### src/rtl/priority_encoder_seq.sv
// Sequential priority encoder: captures a multi-hot request vector on e and
// hands out the index of every set bit, one per valid/ready handshake.
module priority_encoder_seq #(
  parameter int CODE_W        = 3,
  parameter bit PRIORITY_HIGH = 1'b1
) (
  input  logic                     clk,
  input  logic                     reset,
  input  logic                     e,
  input  logic [(2**CODE_W)-1:0]   d,
  input  logic                     rdy,
  output logic                     v,
  output logic                     a,
  output logic                     b,
  output logic                     c,
  output logic                     last,
  output logic                     none,
  output logic                     busy,
  output logic [CODE_W:0]          count
);

  localparam int N = 2**CODE_W;

  typedef enum logic {IDLE = 1'b0, EMIT = 1'b1} state_t;

  state_t              state_reg, state_next;
  logic [N-1:0]        pend_reg, pend_next;
  logic [CODE_W:0]     count_reg, count_next;
  logic                none_reg, none_next;

  logic [N-1:0]        sel_mask;
  logic [CODE_W-1:0]   sel_idx;
  logic                single;

  // A bit is selected when no higher-priority bit of pend is set.
  genvar gi;
  generate
    for (gi = 0; gi < N; gi++) begin : g_sel
      logic others;
      if (PRIORITY_HIGH) begin : g_hi
        assign others = |(pend_reg >> (gi + 1));
      end else begin : g_lo
        assign others = |(pend_reg << (N - gi));
      end
      assign sel_mask[gi] = pend_reg[gi] & ~others;
    end
  endgenerate

  always_comb begin
    sel_idx = '0;
    for (int i = 0; i < N; i++) begin
      if (sel_mask[i]) sel_idx = sel_idx | CODE_W'(i);
    end
  end

  assign single = ((pend_reg & (pend_reg - N'(1))) == '0) && (pend_reg != '0);

  always_ff @(posedge clk) begin
    if (reset) begin
      state_reg <= IDLE;
      pend_reg  <= '0;
      count_reg <= '0;
      none_reg  <= 1'b0;
    end else begin
      state_reg <= state_next;
      pend_reg  <= pend_next;
      count_reg <= count_next;
      none_reg  <= none_next;
    end
  end

  always_comb begin
    state_next = state_reg;
    pend_next  = pend_reg;
    count_next = count_reg;
    none_next  = 1'b0;
    case (state_reg)
      IDLE: begin
        if (e) begin
          pend_next  = d;
          count_next = '0;
          if (d != '0) state_next = EMIT;
          else         none_next  = 1'b1;
        end
      end
      EMIT: begin
        // e and d are deliberately ignored here, even on the final handshake.
        if (rdy) begin
          pend_next  = pend_reg & ~sel_mask;
          count_next = count_reg + (CODE_W+1)'(1);
          if (single) state_next = IDLE;
        end
      end
      default: state_next = IDLE;
    endcase
  end

  always_comb begin
    v     = 1'b0;
    busy  = 1'b0;
    last  = 1'b0;
    a     = 1'b0;
    b     = 1'b0;
    c     = 1'b0;
    none  = none_reg;
    count = count_reg;
    if (state_reg == EMIT) begin
      v    = 1'b1;
      busy = 1'b1;
      last = single;
      a    = sel_idx[CODE_W-1];
      b    = sel_idx[1];
      c    = sel_idx[0];
    end
  end

endmodule

### config.mk
export PLATFORM = asap7
export DESIGN_NAME = priority_encoder_seq
export DESIGN_NICKNAME = d
export VERILOG_FILES = /design/src/rtl/priority_encoder_seq.sv
export SDC_FILE = /design/constraint.sdc
export NUM_CORES = 1
export LEC_CHECK = 0
export BUFFER_PORTS_ARGS = -buffer_cell BUFx2_ASAP7_75t_R
export CORE_AREA = 1 1 7.5 7.7
export CORNER = WC
export DETAILED_ROUTE_END_ITERATION = 8
export DIE_AREA = 0 0 8.5 8.7
export PLACE_DENSITY_LB_ADDON = 0.15
export SLEW_MARGIN = 40
export SYNTH_ARGS = -nofsm -noshare
export SYNTH_HDL_FRONTEND = slang
export SYNTH_SLANG_ARGS = --single-unit
### constraint.sdc
# times in ps, capacitances in fF
create_clock -name clk -period 410 [get_ports clk]
set_clock_uncertainty 15 [all_clocks]
set_input_delay 41 -clock clk [delete_from_list [all_inputs] [get_ports clk]]
set_output_delay 41 -clock clk [all_outputs]
set_load 2 [all_outputs]
==> metrics.txt <==
CTS root buffer=BUFx2; Mapped Cells=121; first-pass GRT wire length=531 um; ys async rst share=0; dominant synthesized flop cell=DFFHQNx1; RSZ-0062 raised after global routing=true; endpoints failing setup=2; Residual DRC=0; n_diodes=0; Seq cells post-synth=14; largest cells by area after synthesis=DFFHQNx1 29%, AO32x1 5.8%, AO21x1 5.6%, INVx1 5.6%, NAND2x1 4.9%; Clock Latency Late Sink=62 ps; Die W=8.50 um; fin crit share=1.03; post-synth cell types=27; design area=18.4 um2; Seq/Total Area, Yosys=0.289; share of cells above drive strength 1=0.450; placed cells=182; R2R setup slack=22 ps; CTS tree=done; fin crit period=422 ps; Req. time, crit path=354 ps; post-synth top area cell=DFFHQNx1; Nets=174; Slew Viols, Final=0; gpl congestion=0.477; reg2reg path depth=6; Synth Area per Inst=0.117 um2; HPWL after detailed placement=232 um; Reg-to-Reg End=pend_reg[1]; VDD IR-drop max=0.893 mV; warnings from Yosys=1; clock buffer depth=2; Max Cap Violations=0; WL per Instance=1.56 um; status=complete, but fails checks; largest net degree at the start of global routing=13; final WL=324 um; post-route setup TNS=-16.4 ps; vias=1270; startpoint types=flop; Leak=216 nW; max reg flops=8; R2R Path Start=pend_reg[4]; H-tree levels=1; Crit. End Element=output port; Area growth syn-to-layout=29.9%; Netlist Area Pre-Place=14.1 um2; most frequent cell after synthesis=INVx1; critical path class=reg2out; HP Class=in2reg; Ports=23; Placement Rows=24; Die H=8.70 um; crit path from=pend_reg[3]; gr usage total=0.0570; vias per cell=6.11; die area=74.0 um2; hold_ws=1.70 ps; maximum clock rate=2.37 GHz; initial DRC count=9; max_slew headroom=0.596; number of global-route vias before repair=1177; Synth top area share=0.289; Fin. Hold Viols=0; final std cells w/o fill=208; core area=41.6 um2; Worst Path Max Fanout=4; Worst-Margin Slew=129 ps; GRT Residual Overflow=0; commonest cells in the netlist=18 x INVx1, 14 x DFFHQNx1, 9 x AO21x1; IO buf count=22; end point of the critical path=last; total power=0.0000810 W; Placed Area=16.4 um2; syn_nets=133; Num Clock Sinks=14; Power per Cell Area=4410 mW/mm2; Pre-antenna DRT Iters=2; CP arrival=366 ps; clk slew on worst S/H paths=39 ps; Inserted Clock Buffers=3; Initial Utilization=0.340; Final WS setup=-12.4 ps; Detail Route Antenna Nets=0; failing checks=negative setup slack
## layer usage
metal  wire length (um)  track usage  vias to the layer above
M7                    0            0                        -
M4                   36       0.0216                       13
M3                  151        0.106                       96
M6                    0            0                        0
M2                  126        0.135                      665
M5                   10       0.0151                        0
M1                    -            -                      496
## logic make-up after synthesis
logic type	count (synthesis)	share of synthesized area
AO/OA/AOI/OAI	30	0.243
XOR/XNOR	1	0.0113
adder cells (fa/ha/maj)	1	0.00928
buffers and inverters	30	0.127
flip-flops	14	0.289
AND/OR/NAND/NOR	45	0.321
## area by class of cell
cell class,count,area (um2)
Fill cell,218,23.3
Multi-Input combinational cell,77,8.28
Sequential cell,14,4.08
Timing Repair Buffer,48,3.60
Tap cell,48,1.40
Inverter,18,0.787
Clock buffer,3,0.219
## through the flow
stage,util,worst slack (ps)
after detailed placement,0.393,40.3
after CTS,0.437,-12.2
after global routing,0.441,-26.9
after floorplan,-,69.9
after global placement,0.393,44.2
final,0.441,-12.4
## worst max-delay path: stages, from the launching register on
cell and delay, ps:
DFFHQNx1 100, BUFx3 40, MAJx2 43, AO21x1 33, AOI22x1 31, NOR3x1 24, BUFx3 34
## layout by cell type, fill, tap and decap left out, types with 4 or more instances in the layout
cell	n
NOR2x1	4
BUFx2	44
INVx1	18
AND4x1	5
DFFHQNx1	14
AOI21x1	5
AND2x2	7
BUFx3	7
OR3x1	4
NAND2x1	8
OA21x2	4
AO21x1	9
AND3x1	6
AO32x1	7
## worst min path at each step
stage / start / endpoint / slack [ps] / cells after the start
2_1_floorplan: d[7] / pend_reg[7] / 40 / 2
3_3_place_gp: reset / count[2] / 60 / 2
3_5_place_dp: reset / pend_reg[7] / 60 / 2
4_1_cts: d[7] / pend_reg[7] / 0.4 / 3
5_1_grt: d[7] / pend_reg[7] / 2 / 3
6_report: d[7] / pend_reg[7] / 2 / 3
## power breakdown
part	internal, W	switching (W)
clock	0.00000590	0.0000101
combinational	0.0000149	0.0000144
sequential	0.0000338	0.00000184
## what timing repair did
item	4_1_cts	5_1_grt
pin swaps	2	2
hold buffers	8	0
setup buffers	13	2
resized for setup	1	3
hold endpoints to repair	11	0
endpoints found under the setup margin	1	3
Note: power is estimated with default switching activity, not from simulation.
